===== config.mk =====
export PLATFORM = asap7
export DESIGN_NAME = switch_allocator
export DESIGN_NICKNAME = d
export VERILOG_FILES = /design/src/rtl/switch_pkg.sv /design/src/rtl/rr_arbiter.sv /design/src/rtl/switch_allocator.sv
export SDC_FILE = /design/constraint.sdc
export NUM_CORES = 1
export LEC_CHECK = 0
export BUFFER_PORTS_ARGS = -buffer_cell BUFx2_ASAP7_75t_R
export CORE_UTILIZATION = 52
export CORNER = TC
export DETAILED_ROUTE_END_ITERATION = 7
export GPL_TIMING_DRIVEN = 0
export MAX_ROUTING_LAYER = M5
export PLACE_DENSITY = 0.72
export SYNTH_ARGS = -nofsm -noshare
export SYNTH_HDL_FRONTEND = slang
export SYNTH_SLANG_ARGS = --single-unit
export TNS_END_PERCENT = 5

===== constraint.sdc =====
# times in ps, capacitances in fF
create_clock -name clk -period 1775 [get_ports clk]
set_input_delay 355 -clock clk [delete_from_list [all_inputs] [get_ports clk]]
set_output_delay 355 -clock clk [all_outputs]
set_load 2 [all_outputs]

===== src/rtl/switch_pkg.sv =====
// Shared types and constants for the switch allocation stage.
// Provides the default switch radix, the inport/outport index types and the
// width of the optional per-outport stall counters.
package switch_pkg;
  localparam int NUM_INPORTS_DEF  = 5;
  localparam int NUM_OUTPORTS_DEF = 5;
  localparam int IN_W_DEF         = $clog2(NUM_INPORTS_DEF);
  localparam int OUT_W_DEF        = $clog2(NUM_OUTPORTS_DEF);
  localparam int STATS_W          = 16;

  typedef logic [IN_W_DEF-1:0]  inport_t;
  typedef logic [OUT_W_DEF-1:0] outport_t;
endpackage


===== src/rtl/rr_arbiter.sv =====
// N-way round-robin priority pick.
// Scans i_req upward starting at i_ptr (wrapping N-1 -> 0) and returns the
// first set request.
//   i_req  : request vector
//   i_ptr  : highest-priority position (must be < N)
//   o_gnt  : one-hot grant (zero when no request)
//   o_idx  : index of the granted request (zero when no request)
//   o_any  : at least one request was granted
module rr_arbiter #(
  parameter int N = 5,
  parameter int W = $clog2(N)
) (
  input  logic [N-1:0] i_req,
  input  logic [W-1:0] i_ptr,
  output logic [N-1:0] o_gnt,
  output logic [W-1:0] o_idx,
  output logic         o_any
);
  int           c;
  logic [W-1:0] w_c;

  always_comb begin
    o_gnt = '0;
    o_idx = '0;
    o_any = 1'b0;
    c     = 0;
    w_c   = '0;
    for (int k = 0; k < N; k++) begin
      c = int'(i_ptr) + k;
      if (c >= N) c = c - N;
      w_c = W'(c);
      if (!o_any && i_req[w_c]) begin
        o_gnt[w_c] = 1'b1;
        o_idx      = w_c;
        o_any      = 1'b1;
      end
    end
  end
endmodule


===== src/rtl/switch_allocator.sv =====
// Switch allocator: per-cycle crossbar arbitration with wormhole locking.
// Each outport grants at most one eligible inport per cycle, round-robin
// among unlocked requesters, and stays locked to the winning inport until
// that packet's tail flit is granted. Grants are combinational.
//   clk, n_rst   : clock, asynchronous active-low reset
//   req_valid    : inport has a flit ready
//   req_outport  : target outport per inport
//   req_tail     : flit is a tail (head+tail for single-flit packets)
//   req_ready    : downstream VC/buffer available for this flit
//   grant        : inport flit leaves its buffer this cycle
//   xbar_enable  : outport drives a flit this cycle
//   xbar_select  : inport routed to each outport (0 when idle)
//   stall_count  : per-outport stall counters, only with SWITCH_ALLOC_STATS_EN
// Optional feature macro: SWITCH_ALLOC_STATS_EN.
module switch_allocator
  import switch_pkg::*;
#(
  parameter int NUM_INPORTS  = NUM_INPORTS_DEF,
  parameter int NUM_OUTPORTS = NUM_OUTPORTS_DEF,
  parameter int OUT_W        = $clog2(NUM_OUTPORTS),
  parameter int IN_W         = $clog2(NUM_INPORTS)
) (
  input  logic                                   clk,
  input  logic                                   n_rst,
  input  logic [NUM_INPORTS-1:0]                 req_valid,
  input  logic [NUM_INPORTS-1:0][OUT_W-1:0]      req_outport,
  input  logic [NUM_INPORTS-1:0]                 req_tail,
  input  logic [NUM_INPORTS-1:0]                 req_ready,
  output logic [NUM_INPORTS-1:0]                 grant,
  output logic [NUM_OUTPORTS-1:0]                xbar_enable,
  output logic [NUM_OUTPORTS-1:0][IN_W-1:0]      xbar_select
`ifdef SWITCH_ALLOC_STATS_EN
  ,
  output logic [NUM_OUTPORTS-1:0][STATS_W-1:0]   stall_count
`endif
);
  logic [NUM_INPORTS-1:0]                    w_elig;
  logic [NUM_OUTPORTS-1:0][NUM_INPORTS-1:0]  w_req;
  logic [NUM_OUTPORTS-1:0][NUM_INPORTS-1:0]  w_gnt;

  // Out-of-range outports are compared one bit wider so a power-of-two
  // radix still works.
  always_comb begin
    w_elig = '0;
    w_req  = '0;
    for (int i = 0; i < NUM_INPORTS; i++) begin
      w_elig[i] = req_valid[i] && req_ready[i] &&
                  ({1'b0, req_outport[i]} < (OUT_W+1)'(NUM_OUTPORTS));
      for (int o = 0; o < NUM_OUTPORTS; o++)
        w_req[o][i] = w_elig[i] && (req_outport[i] == OUT_W'(o));
    end
  end

  // Each inport targets one outport, so OR-ing per-outport grants is safe.
  always_comb begin
    grant = '0;
    for (int o = 0; o < NUM_OUTPORTS; o++) grant = grant | w_gnt[o];
  end

  for (genvar o = 0; o < NUM_OUTPORTS; o++) begin : g_out
    logic                   r_lock;
    logic [IN_W-1:0]        r_owner;
    logic [IN_W-1:0]        r_ptr;
    logic [NUM_INPORTS-1:0] w_rr_gnt;
    logic [IN_W-1:0]        w_rr_idx;
    logic                   w_rr_any;
    logic [NUM_INPORTS-1:0] w_g;
    logic [IN_W-1:0]        w_sel;
    logic                   w_en;

    rr_arbiter #(.N(NUM_INPORTS), .W(IN_W)) u_arb (
      .i_req (w_req[o]),
      .i_ptr (r_ptr),
      .o_gnt (w_rr_gnt),
      .o_idx (w_rr_idx),
      .o_any (w_rr_any)
    );

    // While reset is asserted no flit may leave, even if requests are held.
    always_comb begin
      w_g   = '0;
      w_sel = '0;
      w_en  = 1'b0;
      if (n_rst) begin
        if (r_lock) begin
          if (w_req[o][r_owner]) begin
            w_g[r_owner] = 1'b1;
            w_sel        = r_owner;
            w_en         = 1'b1;
          end
        end else if (w_rr_any) begin
          w_g   = w_rr_gnt;
          w_sel = w_rr_idx;
          w_en  = 1'b1;
        end
      end
    end

    assign w_gnt[o]       = w_g;
    assign xbar_enable[o] = w_en;
    assign xbar_select[o] = w_sel;

    // Pointer moves only on tail grants so a packet's body never reshuffles
    // priority.
    always_ff @(posedge clk or negedge n_rst) begin
      if (!n_rst) begin
        r_lock  <= 1'b0;
        r_owner <= '0;
        r_ptr   <= '0;
      end else if (w_en) begin
        if (req_tail[w_sel]) begin
          r_lock <= 1'b0;
          r_ptr  <= (w_sel == IN_W'(NUM_INPORTS-1)) ? '0 : w_sel + 1'b1;
        end else begin
          r_lock  <= 1'b1;
          r_owner <= w_sel;
        end
      end
    end

`ifdef SWITCH_ALLOC_STATS_EN
    logic [STATS_W-1:0] r_stall;
    logic               w_stall;

    assign w_stall = |(w_req[o] & ~w_g);

    always_ff @(posedge clk or negedge n_rst) begin
      if (!n_rst)                            r_stall <= '0;
      else if (w_stall && (r_stall != '1))   r_stall <= r_stall + 1'b1;
    end

    assign stall_count[o] = r_stall;
`endif
  end
endmodule

======== After elaboration in Yosys (flattened, before gate mapping) ========
Index checks and enable logic that the tools add are counted.
storage, ports and cells
  flip-flop bits (word level) ............. 35
  bits of input ports ..................... 32
  output and inout bits ................... 25
  logic and storage cells ................. 634
cells by class
  add/sub/neg operators ................... 50
  magnitude comparators ................... 95
  equal/unequal tests ..................... 25
  muxes and demuxes ....................... 300
  bitwise operators ....................... 29
  reduce and logical (&&, ||, !) cells .... 120
operator list
  kind                                                                                  count
  3-bit 2-to-1 mux                                                                      75
  5-bit 2-to-1 mux                                                                      45
  3-bit by 4-bit < comparator with 1-bit output (second input constant)                 35
  5-bit OR                                                                              24
  1-bit 2-to-1 mux                                                                      115
  1-bit binary-select mux with 3-bit select                                             35
  1-bit demux with 3-bit select                                                         30
  3-bit by 1-bit greater-or-equal comparator with 1-bit output (second input constant)  30
  1-bit logical AND                                                                     85
  4-bit by 3-bit greater-or-equal comparator with 1-bit output (second input constant)  20
  3-bit subtractor (second input constant)                                              25
  3-bit by 2-bit adder with 4-bit output (second input constant)                        10
  3-bit by 2-bit equality test with 1-bit output (second input constant)                10
  3-bit equality test (second input constant)                                           10
  3-bit by 1-bit adder with 4-bit output (second input constant)                        5
  3-bit by 3-bit adder with 4-bit output (second input constant)                        5
  1-bit logical NOT                                                                     20
  2-bit AND reduction                                                                   10
  3-bit by 1-bit adder with 3-bit output (second input constant)                        5
  3-bit by 1-bit equality test with 1-bit output (second input constant)                5
  3-bit greater-or-equal comparator (second input constant)                             5
  3-bit logical NOT                                                                     5
  3-bit < comparator (second input constant)                                            5
  1-bit NOT                                                                             5

======== Longest topological paths before layout ========
Gate-level depths: netlist of the first run.
  depth in word-level cells ............... 25
  gate-level depth with buffers ........... 17
  gate-level depth less buffers ........... 15

======== By module ========
A second synthesis of the first run with hierarchy kept.
second synthesis, totals
  cell total of the unflattened synthesis .. 1204
  area, all modules ....................... 131.074 um^2
modules (own cells, without submodules)
  module                            times used  cells each  area each (um^2)  seq. area each (um^2)
  switch_allocator                  1           516         58.714            13.268
  rr_arbiter at g_out[1].u_arb ...  3           129         13.589            0.000
  rr_arbiter at g_out[4].u_arb      1           150         15.951            0.000
  rr_arbiter at g_out[0].u_arb      1           151         15.644            0.000

======== Least setup slack after synthesis of the first run ========
Ideal clock, no wire load.
  kind .................................... input port to output port
  start point ............................. in req_outport[1] (netlist bit)
  end point ............................... out grant[4]
  arrival ................................. 732.3 ps
  required time ........................... 1420.0 ps
  setup slack ............................. 687.7 ps
  stages .................................. 12
  buffers on the path ..................... 2
  cells stage by stage .................... BUFx4f -> OR2x2 -> OR3x1 -> AO32x1 -> OR3x1 -> OA211x2 -> AND3x1 -> OA211x2 -> OA31x2 -> OA21x2 -> BUFx3 -> OR5x1
on the way
  word-level cells in the longest chain between the ends .. 25
  elaborated cells on any way between the ends .. 206
  classes of those cells .................. order compare (1); eq/ne (4); mux (130); bitwise (24); reduce/logical (47)
ends and longest elaborated chain
  what                                                         line                    text
  start, declared                                              switch_allocator.sv:26  input logic [NUM_INPORTS-1:0][OUT_W-1:0] req_outport,
  3-bit < comparator                                           switch_allocator.sv:48  ({1'b0, req_outport[i]} < (OUT_W+1)'(NUM_OUTPORTS));
  1-bit logical AND                                            switch_allocator.sv:47  w_elig[i] = req_valid[i] && req_ready[i] &&
  1-bit logical AND                                            switch_allocator.sv:50  w_req[o][i] = w_elig[i] && (req_outport[i] == OUT_W'(o));
  1-bit binary-select mux with 3-bit select                    rr_arbiter.sv:32        if (!o_any && i_req[w_c]) begin
  1-bit 2-to-1 mux (implied by the code)                       rr_arbiter.sv:32
  1-bit 2-to-1 mux                                             rr_arbiter.sv:32
  1-bit logical NOT                                            rr_arbiter.sv:32
  1-bit logical AND                                            rr_arbiter.sv:32
  (+7 left out)                                                n/a
  1-bit logical NOT                                            rr_arbiter.sv:32
  1-bit logical AND                                            rr_arbiter.sv:32
  5-bit 2-to-1 mux / 1-bit 2-to-1 mux (equally long branches)  rr_arbiter.sv:32
  5-bit 2-to-1 mux                                             switch_allocator.sv:91  end else if (w_rr_any) begin
  5-bit 2-to-1 mux                                             switch_allocator.sv:85  if (r_lock) begin
  5-bit 2-to-1 mux                                             switch_allocator.sv:84  if (n_rst) begin
  5-bit OR (3 in a row)                                        switch_allocator.sv:57  for (int o = 0; o < NUM_OUTPORTS; o++) grant = grant | w_gnt[o];
  5-bit OR *                                                   switch_allocator.sv:57
  end, declared                                                switch_allocator.sv:29  output logic [NUM_INPORTS-1:0] grant,
Mark *: on every way between the ends. The rest lies on a longest branch, timed or not. The select of a mux whose other input is x is not followed.

======== Worst setup path in the final report of the first run ========
  start point ............................. in req_outport[7] (netlist bit)
  end point ............................... out grant[2]
Same word-level chain as after synthesis.

==> flow_metrics.py, run 1 <==
metrics = {
    "final_layout": {
        "syn_to_final_growth_pct": 8.15,
        "final_area_sq_um": 125,
        "drive_gt1_share_pct": 34.3,
        "antennaDiodeCount": 0,
        "nNetsFinal": 1188,
    },
    "synthesis": {
        "ys_async_sr_fraction_pct": 100,
        "synth_common_cells": "86 x AND2x2, 86 x AO21x1, 81 x NAND2x1, 78 x INVx1, 72 x OA21x2",
        "synth_ff_type": "DFFASRHQNx1",
        "ys_seq_elements": 35,
        "yosysSeqAreaShare_pct": 11.5,
        "synth_area_leaders": "DFFASRHQNx1 12%, AND2x2 6.5%, AO21x1 6.5%, OA21x2 6.4%, NAND2x1 6.1%",
        "synthesis.yosys.warnings": 1,
        "synth_area_sq_um": 115,
        "syn_area_per_cell_sq_um": 0.108,
        "synth_top_cell_by_area": "DFFASRHQNx1",
        "netlist_instances": 1062,
        "synth_top_area_share_pct": 11.5,
        "synthDistinctLibCells": 47,
    },
    "setup_path": {
        "cp-startpoint": "req_outport[7]",
        "r2r_end": "g_out[3].r_owner[2]",
        "cpPeakStageDelay_ps": 59,
        "worstSetupEndpoint": "grant[2]",
        "cp_max_fo": 10,
        "slowest_stage": "AOI211x1",
        "setup.worst_path.class": "in -> out",
        "r2r-start": "g_out[3].r_ptr[2]",
        "worstPathCellList": "BUFx2 > INVx1 > OR5x1 > AOI211x1 > AOI211x1 > AND3x1 > AND4x2 > AND2x2 > OR2x2 > AO21x1 > NOR2x1 > OR4x1 > BUFx2",
        "cp.arrival_ps": 822,
        "reg2reg_depth": 15,
        "cp.required_ps": 1420,
        "crit_path_end_kind": "primary output",
        "rrSetupSlack_ps": 1208,
        "start_kind": "input port",
    },
    "place": {
        "port_buffers": 53,
        "place_congestion": 0.747,
        "dpl.hpwl_um": 2780,
        "placed_area_sq_um": 124,
    },
    "floorplan": {
        "io_pins": 57,
        "dieArea_sq_um": 285,
        "die_h_um": 16.9,
        "start_util_pct": 53.2,
        "die_x_um": 16.9,
        "num_rows": 54,
        "coreArea_sq_um": 217,
    },
    "cts": {
        "clk_latency_ps": 57,
        "cts-root-buf": "BUFx4",
        "cts_buffers": 5,
        "ctsLongestPathBuffers": 2,
        "postCtsSetupBuffers": 0,
        "cts.sinks": 35,
        "cts_resized": 0,
        "cts_max_level": 2,
        "cts_hold_buf": 0,
        "cts_tree": "built",
        "path_clk_slew_ps": 21,
    },
    "grt": {
        "globalRouteTotalUtil_pct": 19.0,
        "grt_pass1_vias": 9879,
        "grt_overflow": 0,
        "grt_max_degree": 38,
        "grt_pass1_wl_um": 5320,
    },
    "timing": {
        "worst_slew_pin_slew_ps": 179,
        "maxSlewViolCount": 0,
        "rsz0062_at_grt": "no",
        "relSlewSlack_pct": 44.1,
        "hold_viol_final": 0,
        "fin_crit_ps": 1177,
        "clock_skew_ps": 3.16,
        "fin_crit_sh_pct": 66.3,
        "holdWs_ps": 70.5,
        "tns_ps": 0,
        "max_freq_mhz": 849,
        "setup_viol": 0,
    },
    "pwr": {
        "peakVddDrop_v": 0.000994,
        "p_leak_uw": 0.108,
        "cellPowerDensity_mw_per_mm2": 3730,
    },
    "job": {
        "cap_violations": 0,
    },
    "min_path": {
        "hold_depth": 1,
        "hold_class": "reg -> reg",
    },
    "detailed_routing": {
        "vias": 11532,
        "drc": 0,
        "routed_wl_um": 3530,
        "detail_route.first_pass.iterations": 4,
        "drt-initial-drc-count": 283,
        "post_drt_wl_per_cell_um": 2.79,
        "drt-vias-per-instance": 9.12,
        "ant_nets": 0,
    },
    "status": {
        "run_status": "completed",
    },
}
-- per-layer routing --
metal / GRT usage (%) / routed length, um / up-vias / part of all wire (%)
M6: - / 0 / 0 / 0
M2: 33.7 / 1190 / 6098 / 34
M4: 4.25 / 532 / 113 / 15
M7: - / 0 / - / 0
M3: 30.0 / 1710 / 1146 / 48
M1: - / - / 4175 / -
M5: 2.93 / 103 / 0 / 2.9
-- power by group --
part	switching [uW]	internal (uW)
Combinational	223	173
Clock	8.33	9.33
Sequential	11.9	38.9
-- placed cells by master (no fill, tap or decap), types with 5 or more instances in the layout --
cell / instances
XNOR2x2: 8
OR3x1: 43
BUFx6f: 7
DFFASRHQNx1: 35
AND3x1: 56
AO21x1: 86
INVx1: 78
TIEHIx1: 35
AOI211x1: 9
OR4x1: 42
AND2x2: 86
AO211x2: 9
NOR2x1: 54
BUFx2: 107
OA22x2: 6
AO32x1: 22
OR2x2: 23
AND5x1: 33
OA211x2: 24
NOR3x1: 9
NAND2x1: 81
BUFx3: 13
OR5x1: 21
AOI22x1: 7
AO221x1: 22
AOI221x1: 7
AO22x1: 6
AOI21x1: 26
AND4x1: 55
BUFx4: 5
OA21x2: 72
OA31x2: 5
OAI21x1: 25
-- per-stage QoR --
| stage | worst slack, ps | std cells | util [%] | power (uW) |
|---|---|---|---|---|
| 6_report | 598 | 1264 | 57.6 | 465 |
| 5_1_grt | 586 | 1264 | 57.6 | 479 |
| 4_1_cts | 606 | 1264 | 57.6 | 459 |
| 3_5_place_dp | 608 | 1257 | 57.1 | 440 |
| 3_3_place_gp | 607 | 1257 | 57.1 | 439 |
| 2_1_floorplan | 688 | 1096 | - | 386 |
-- area by class of cell --
cell class / count / area [sq um]
plain buffers: 76 / 6.33
inverters: 83 / 3.72
repair buffers: 53 / 3.86
flip-flops and latches: 35 / 13.3
multi-input cells: 867 / 91.9
well taps: 108 / 3.15
tie cells: 35 / 1.53
fillers: 1251 / 91.9
clock buffers: 7 / 0.889
-- state kept, by name (all words and copies together) (netlist names) --
signal / flops
g_out.r_owner: 15
g_out.r_ptr: 15
g_out.r_lock: 5
-- worst min path at each step --
stage / from / endpoint / slack, ps
3_3_place_gp: g_out[3].r_owner[0] / g_out[3].r_owner[0] / 69
2_1_floorplan: g_out[3].r_owner[0] / g_out[3].r_owner[0] / 63
4_1_cts: g_out[3].r_owner[0] / g_out[3].r_owner[0] / 69
5_1_grt: g_out[3].r_owner[0] / g_out[3].r_owner[0] / 73
6_report: g_out[3].r_owner[0] / g_out[3].r_owner[0] / 71
3_5_place_dp: g_out[3].r_owner[0] / g_out[3].r_owner[0] / 70
-- critical path: cells and delay by family --
family / cells / cell delay (ps)
AOI/OAI and AO/OA: 3 / 119
buffers and inverters: 3 / 90
and+or+nand+nor: 7 / 254
-- cell families after synthesis --
family | Yosys count | share of synthesized area, %
other | 1 | 0.0380
buffers and inverters | 159 | 8.72
adder cells (fa/ha/maj) | 4 | 0.456
AO/OA/AOI/OAI | 337 | 34.9
XOR/XNOR | 12 | 1.67
AND/OR/NAND/NOR | 514 | 42.7
flip-flops | 35 | 11.5
No activity file was read; power rests on OpenSTA's default activity.
==> run 2: changes to the inputs <==
--- a/config.mk
+++ b/config.mk
@@ -11,7 +11,7 @@
 export DETAILED_ROUTE_END_ITERATION = 7
 export GPL_TIMING_DRIVEN = 0
 export MAX_ROUTING_LAYER = M5
-export PLACE_DENSITY = 0.72
+export PLACE_DENSITY = 0.75
 export SYNTH_ARGS = -nofsm -noshare
 export SYNTH_HDL_FRONTEND = slang
 export SYNTH_SLANG_ARGS = --single-unit
==> constraint.sdc (replaced) <==
# times in ps, capacitances in fF
create_clock -name clk -period 960 [get_ports clk]
set_input_delay 192 -clock clk [delete_from_list [all_inputs] [get_ports clk]]
set_output_delay 192 -clock clk [all_outputs]
set_load 2 [all_outputs]
==> flow_metrics.py, run 2 (synthesis results as in run 1) <==
metrics = {
    "place": {
        "dp_cells": 1257,
        "port_buffers": 53,
        "pre_cts_ws_ps": 120,
        "place_congestion": 0.742,
        "dpl.hpwl_um": 2780,
    },
    "cts": {
        "cts.sinks": 35,
        "cts_max_level": 2,
        "cts_hold_buf": 0,
        "path_clk_slew_ps": 23,
        "cts_tree": "built",
        "cts_resized": 0,
        "postCtsSetupBuffers": 0,
        "cts_buffers": 5,
        "ctsLongestPathBuffers": 2,
        "cts-root-buf": "BUFx4",
        "clk_latency_ps": 59,
    },
    "setup_path": {
        "crit_path_end_kind": "primary output",
        "slowest_stage": "AOI211x1",
        "crit_family": "simple AND/OR/NAND/NOR gates",
        "cp.required_ps": 768,
        "cpPeakStageDelay_ps": 56,
        "cp.arrival_ps": 661,
        "cp_num_buf_inv": 2,
        "setup.worst_path.class": "in -> out",
        "start_kind": "input port",
        "worstPathCellList": "BUFx2 > AND3x1 > AND5x1 > OR4x1 > AOI211x1 > AND3x1 > AND4x2 > AND2x2 > OR2x2 > AO21x1 > NOR2x1 > OR4x1 > BUFx2",
        "cp_max_fo": 9,
    },
    "detailed_routing": {
        "routed_wl_um": 3540,
        "ant_nets": 0,
        "post_drt_wl_per_cell_um": 2.80,
        "vias": 11597,
        "drt-vias-per-instance": 9.17,
        "drc": 0,
        "detail_route.first_pass.iterations": 5,
        "drt-initial-drc-count": 481,
    },
    "timing": {
        "max_freq_mhz": 1170,
        "timing.final.ws_setup_ps": 107,
        "relSlewSlack_pct": 41.5,
        "fin_crit_sh_pct": 88.9,
        "tns_ps": 0,
        "setup_viol": 0,
        "maxSlewViolCount": 0,
        "hold_viol_final": 0,
        "worst_slew_pin_slew_ps": 187,
        "clock_skew_ps": 2.70,
        "fin_crit_ps": 853,
        "rsz0062_at_grt": "no",
    },
    "final_layout": {
        "seqCellArea_sq_um": 13.3,
        "drive_gt1_share_pct": 34.3,
        "multi_input_area_sq_um": 91.9,
        "antennaDiodeCount": 0,
        "syn_to_final_growth_pct": 8.21,
        "final_common_cell": "BUFx2",
        "n_fill_cell": 1248,
        "mostFrequentLayoutCells": "107 x BUFx2, 86 x AND2x2, 86 x AO21x1",
        "nNetsFinal": 1188,
        "stdcell_count": 1265,
        "reg.largest.list": "g_out.r_owner x15, g_out.r_ptr x15, g_out.r_lock x5",
    },
    "min_path": {
        "hold_class": "reg -> reg",
    },
    "pwr": {
        "power_switching_uw": 452,
        "p_comb_share_pct": 85.1,
        "clockPowerShare_pct": 4.0,
        "p_seq_share_pct": 10.9,
        "p_int_uw": 410,
        "cellPowerDensity_mw_per_mm2": 6910,
        "peakVddDrop_v": 0.00174,
        "p_sw_share_pct": 52.4,
        "p_leak_uw": 0.108,
    },
    "floorplan": {
        "die_h_um": 16.9,
        "die_x_um": 16.9,
        "start_util_pct": 53.2,
        "io_pins": 57,
        "coreArea_sq_um": 217,
        "num_rows": 54,
        "dieArea_sq_um": 285,
    },
    "grt": {
        "grt_pass1_wl_um": 5330,
        "grt_overflow": 0,
        "globalRouteTotalUtil_pct": 19.0,
        "m4_usage_pct": 4.19,
        "grt_pass1_vias": 9883,
        "busiest_layer": "M2",
        "grt_max_degree": 38,
        "grt_use_m3_pct": 29.4,
        "m2_usage_pct": 33.7,
    },
    "status": {
        "run_status": "completed",
    },
    "job": {
        "cap_violations": 0,
    },
}
[run 2: layout make-up]
type | instances | area share [%]
Clock inverter | 1 | 0.0585
Sequential cell | 35 | 10.6
Multi-Input combinational cell | 867 | 73.7
Tie cell | 35 | 1.23
Tap cell | 108 | 2.53
Inverter | 83 | 2.98
Buffer | 76 | 5.07
Clock buffer | 7 | 0.713
Timing Repair Buffer | 53 | 3.10
[run 2: per-stage QoR]
stage | util [%] | area, sq um | hold WS [ps] | power, uW
floorplan | - | 117 | 62.8 | 714
global placement | 57.1 | 124 | 69.1 | 809
detailed placement | 57.1 | 124 | 70.2 | 814
CTS | 57.6 | 125 | 69.4 | 849
global route | 57.6 | 125 | 71.4 | 887
finish | 57.6 | 125 | 71.9 | 862
[run 2: path summary, 6_finish.rpt]
check / from / to / slack [ps] / cells past startpoint
hold reg to reg: g_out[3].r_owner[0] / g_out[3].r_owner[0] / 72 / 1
setup reg to reg: g_out[3].r_ptr[2] / g_out[3].r_owner[2] / 389 / 15
hold / removal: g_out[3].r_owner[0] / g_out[3].r_owner[0] / 72 / 1
min in group asynchronous: n_rst / g_out[4].r_ptr[1] / 159 / 1
setup / recovery: req_outport[13] / grant[2] / 107 / 13
max in group asynchronous: n_rst / g_out[0].r_owner[0] / 756 / 1
[run 2: power groups by stage]
stage	clock network, uW	registers, uW	logic [uW]
global placement	0	94.3	714
detailed placement	0	94.7	719
floorplan	0	89.4	625
global route	36.0	95.0	756
CTS	34.5	93.5	721
finish	34.3	94.0	733
[run 2: routing by layer]
metal	vias to the layer above	routed length, um
M7	-	0
M1	4176	-
M4	139	535
M2	6123	1170
M3	1159	1700
M6	0	0
M5	0	138
==> run 3: changes to the inputs <==
--- a/config.mk
+++ b/config.mk
@@ -11,8 +11,10 @@
 export DETAILED_ROUTE_END_ITERATION = 7
 export GPL_TIMING_DRIVEN = 0
 export MAX_ROUTING_LAYER = M5
-export PLACE_DENSITY = 0.75
+export PLACE_DENSITY = 0.74
 export SYNTH_ARGS = -nofsm -noshare
 export SYNTH_HDL_FRONTEND = slang
+export SYNTH_HIERARCHICAL = 1
+export SYNTH_MINIMUM_KEEP_SIZE = 0
 export SYNTH_SLANG_ARGS = --single-unit
 export TNS_END_PERCENT = 5
==> constraint.sdc (replaced) <==
# times in ps, capacitances in fF
create_clock -name clk -period 777 [get_ports clk]
set_input_delay 155.4 -clock clk [delete_from_list [all_inputs] [get_ports clk]]
set_output_delay 155.4 -clock clk [all_outputs]
set_load 2 [all_outputs]
==> flow_metrics.py, run 3 <==
metrics = {
    "grt": {
        "grt_pass1_wl_um": 5660,
        "grt_max_degree": 42,
        "grt_overflow": 0,
        "grt_pass1_vias": 11068,
        "globalRouteTotalUtil_pct": 17.4,
    },
    "final_layout": {
        "n_fill_cell": 1392,
        "nNetsFinal": 1371,
        "syn_to_final_growth_pct": 12.5,
        "final_common_cell": "AND2x2",
        "drive_gt1_share_pct": 41.8,
        "stdcell_count": 1456,
        "reg.largest.list": "g_out.r_owner x15, g_out.r_ptr x15, g_out.r_lock x5",
        "mostFrequentLayoutCells": "103 x AND2x2, 90 x NAND2x1, 90 x AO21x1",
        "antennaDiodeCount": 0,
    },
    "pwr": {
        "p_comb_share_pct": 86.9,
        "clockPowerShare_pct": 4.1,
        "p_sw_share_pct": 49.3,
        "p_seq_share_pct": 9.1,
        "peakVddDrop_v": 0.00287,
        "p_leak_uw": 0.154,
        "cellPowerDensity_mw_per_mm2": 6920,
        "p_int_uw": 518,
        "power_switching_uw": 504,
    },
    "detailed_routing": {
        "post_drt_wl_per_cell_um": 2.52,
        "drt-vias-per-instance": 8.79,
        "drc": 0,
        "vias": 12805,
        "drt-m2-wl_um": 1180,
        "routed_wl_um": 3670,
        "ant_nets": 0,
        "highest_layer": "M5",
        "wl_m4_um": 538,
        "drt-initial-drc-count": 363,
        "dr_wl_m3_um": 1860,
        "detail_route.first_pass.iterations": 4,
    },
    "setup_path": {
        "path_depth": 21,
        "slowest_stage": "AO222x2",
        "cp_max_fo": 4,
        "reg2reg_depth": 19,
        "setup.worst_path.class": "in -> out",
        "cp.arrival_ps": 652,
        "crit_family": "simple AND/OR/NAND/NOR gates",
        "r2r-start": "g_out[0].r_ptr[1]",
        "rrSetupSlack_ps": 161,
        "crit_path_end_kind": "primary output",
        "cp_num_buf_inv": 4,
        "cpPeakStageDelay_ps": 47,
        "worstPathCellList": "BUFx12f > AND2x4 > AND2x4 > AND3x4 > OR2x2 > OA211x2 > OAI21x1 > AO32x1 > BUFx6f > BUFx6f > NOR2x2 > AO21x2 > AO32x1 > OR3x1 > AO222x2 > NOR2x1 > AND2x2 > OAI21x1 > OR3x1 > AND2x2 > BUFx6f",
        "r2r_end": "g_out[0].r_owner[2]",
        "start_kind": "input port",
        "cp.required_ps": 622,
        "crit_top_cell": "BUFx6f",
    },
    "synthesis": {
        "synthesis.yosys.warnings": 37,
        "syn_area_per_cell_sq_um": 0.109,
        "yosysSeqAreaShare_pct": 10.1,
        "synth_common_cells": "110 x AND2x2, 94 x INVx1, 93 x NAND2x1, 90 x AO21x1, 84 x AND3x1",
        "ys_seq_elements": 35,
        "synth_top_cell_by_area": "DFFASRHQNx1",
        "synth_top_area_share_pct": 10.1,
        "netlist_instances": 1204,
        "synth_area_sq_um": 131,
        "synth_ff_type": "DFFASRHQNx1",
        "synthDistinctLibCells": 51,
        "ys_async_sr_fraction_pct": 100,
        "yosysMostFrequentCell": "AND2x2",
        "synth_area_leaders": "DFFASRHQNx1 10%, AND2x2 7.3%, NAND2x1 6.2%, AO21x1 6.0%, AND3x1 5.6%",
    },
    "cts": {
        "path_clk_slew_ps": 22,
        "cts_buffers": 5,
        "clk_latency_ps": 58,
        "ctsLongestPathBuffers": 2,
        "cts.sinks": 35,
        "cts_tree": "built",
        "cts_hold_buf": 0,
        "cts-root-buf": "BUFx4",
        "cts_max_level": 2,
    },
    "timing": {
        "relSlewSlack_pct": 32.4,
        "rsz0062_at_grt": "yes",
        "worst_slew_pin_slew_ps": 216,
        "hold_viol_final": 0,
        "fin_crit_sh_pct": 104,
        "timing.final.ws_setup_ps": -30.2,
        "max_freq_mhz": 1240,
        "fin_crit_ps": 807,
        "clock_skew_ps": 2.88,
        "maxSlewViolCount": 0,
        "setup_viol": 6,
    },
    "floorplan": {
        "dieArea_sq_um": 320,
        "start_util_pct": 52.9,
        "num_rows": 58,
        "die_h_um": 17.9,
        "die_x_um": 17.9,
        "coreArea_sq_um": 248,
        "io_pins": 57,
    },
    "min_path": {
        "worstHoldStart": "g_out[2].r_ptr[1]",
        "holdPathEnd": "g_out[2].r_ptr[1]",
        "hold_depth": 1,
        "hold_class": "reg -> reg",
    },
    "place": {
        "dpl.hpwl_um": 2830,
        "port_buffers": 56,
        "pre_cts_ws_ps": -81.9,
        "place_congestion": 0.733,
        "dp_cells": 1410,
    },
    "status": {
        "violations": "negative setup slack",
        "run_status": "finished with violations",
    },
    "job": {
        "cap_violations": 0,
    },
}
-- run 3: cell count changes in the layout (fill, tap and decap cells not counted), moves of 19 or more --
cell    delta
AO32x1    +24
OA21x2    -19
BUFx6f    +21
BUFx3     +44
BUFx2     -22
-- run 3: timing repair --
action | CTS | global route
setup buffers | 32 | 6
pin swaps | 34 | 21
setup endpoints to repair | 12 | 8
resized for setup | 72 | 14
-- run 3: area by class of cell --
| type | instances | area [sq um] | share of cell area, % |
|---|---|---|---|
| Tap cell | 116 | 3.38 | 2.29 |
| Clock buffer | 8 | 0.933 | 0.633 |
| Timing Repair Buffer | 94 | 8.50 | 5.76 |
| Tie cell | 35 | 1.53 | 1.04 |
| Multi-Input combinational cell | 965 | 105 | 71.0 |
| Buffer | 96 | 9.87 | 6.69 |
| Inverter | 107 | 5.28 | 3.58 |
| Sequential cell | 35 | 13.3 | 8.99 |
-- run 3: logic make-up after synthesis --
logic type / Yosys count / synth area share, %
XOR/XNOR: 13 / 1.59
flip-flops: 35 / 10.1
AO/OA/AOI/OAI: 389 / 36.6
AND/OR/NAND/NOR: 561 / 40.3
buffers and inverters: 203 / 11.1
other: 1 / 0.0334
adder cells (fa/ha/maj): 2 / 0.200
-- run 3: worst reg2reg max path, delay by kind of cell (launching register included) --
family                 cells  stage delay [ps]
AOI/OAI and AO/OA          8              223
buffers and inverters      5              123
DFF                        1               68
and+or+nand+nor            6              186
-- run 3: worst max-delay path by stage --
stage,endpoint,start,slack (ps)
6_report,grant[3],req_ready[3],-30
5_1_grt,grant[3],req_ready[1],-39
4_1_cts,grant[3],req_ready[3],-27
3_5_place_dp,grant[4],req_outport[6],-82
3_3_place_gp,grant[4],req_outport[6],-83
2_1_floorplan,grant[4],req_valid[3],15
-- run 3: routing by layer --
layer	global-route usage [%]	vias to the layer above
M7	-	-
M6	-	0
M5	2.16	0
M4	2.73	95
M3	28.6	1227
M2	31.1	6724
M1	-	4759
-- run 3: per-stage QoR --
step	hold WS [ps]	area (sq um)	TNS (ps)	util, %	power, uW
after floorplan	56.1	133	0	-	825
after global placement	58.2	140	-394	56.5	929
after detailed placement	60.4	140	-401	56.5	931
after CTS	59.8	147	-103	59.2	1000
after global routing	61.4	148	-186	59.5	1050
final	59.9	148	-135	59.5	1020
-- run 3: power groups by stage --
| stage | combinational (uW) | clock (uW) | sequential, uW |
|---|---|---|---|
| after floorplan | 734 | 0 | 91.3 |
| after global placement | 836 | 0 | 93.4 |
| after detailed placement | 837 | 0 | 93.8 |
| after CTS | 868 | 41.7 | 92.3 |
| after global routing | 915 | 43.4 | 93.5 |
| final | 887 | 41.7 | 92.6 |
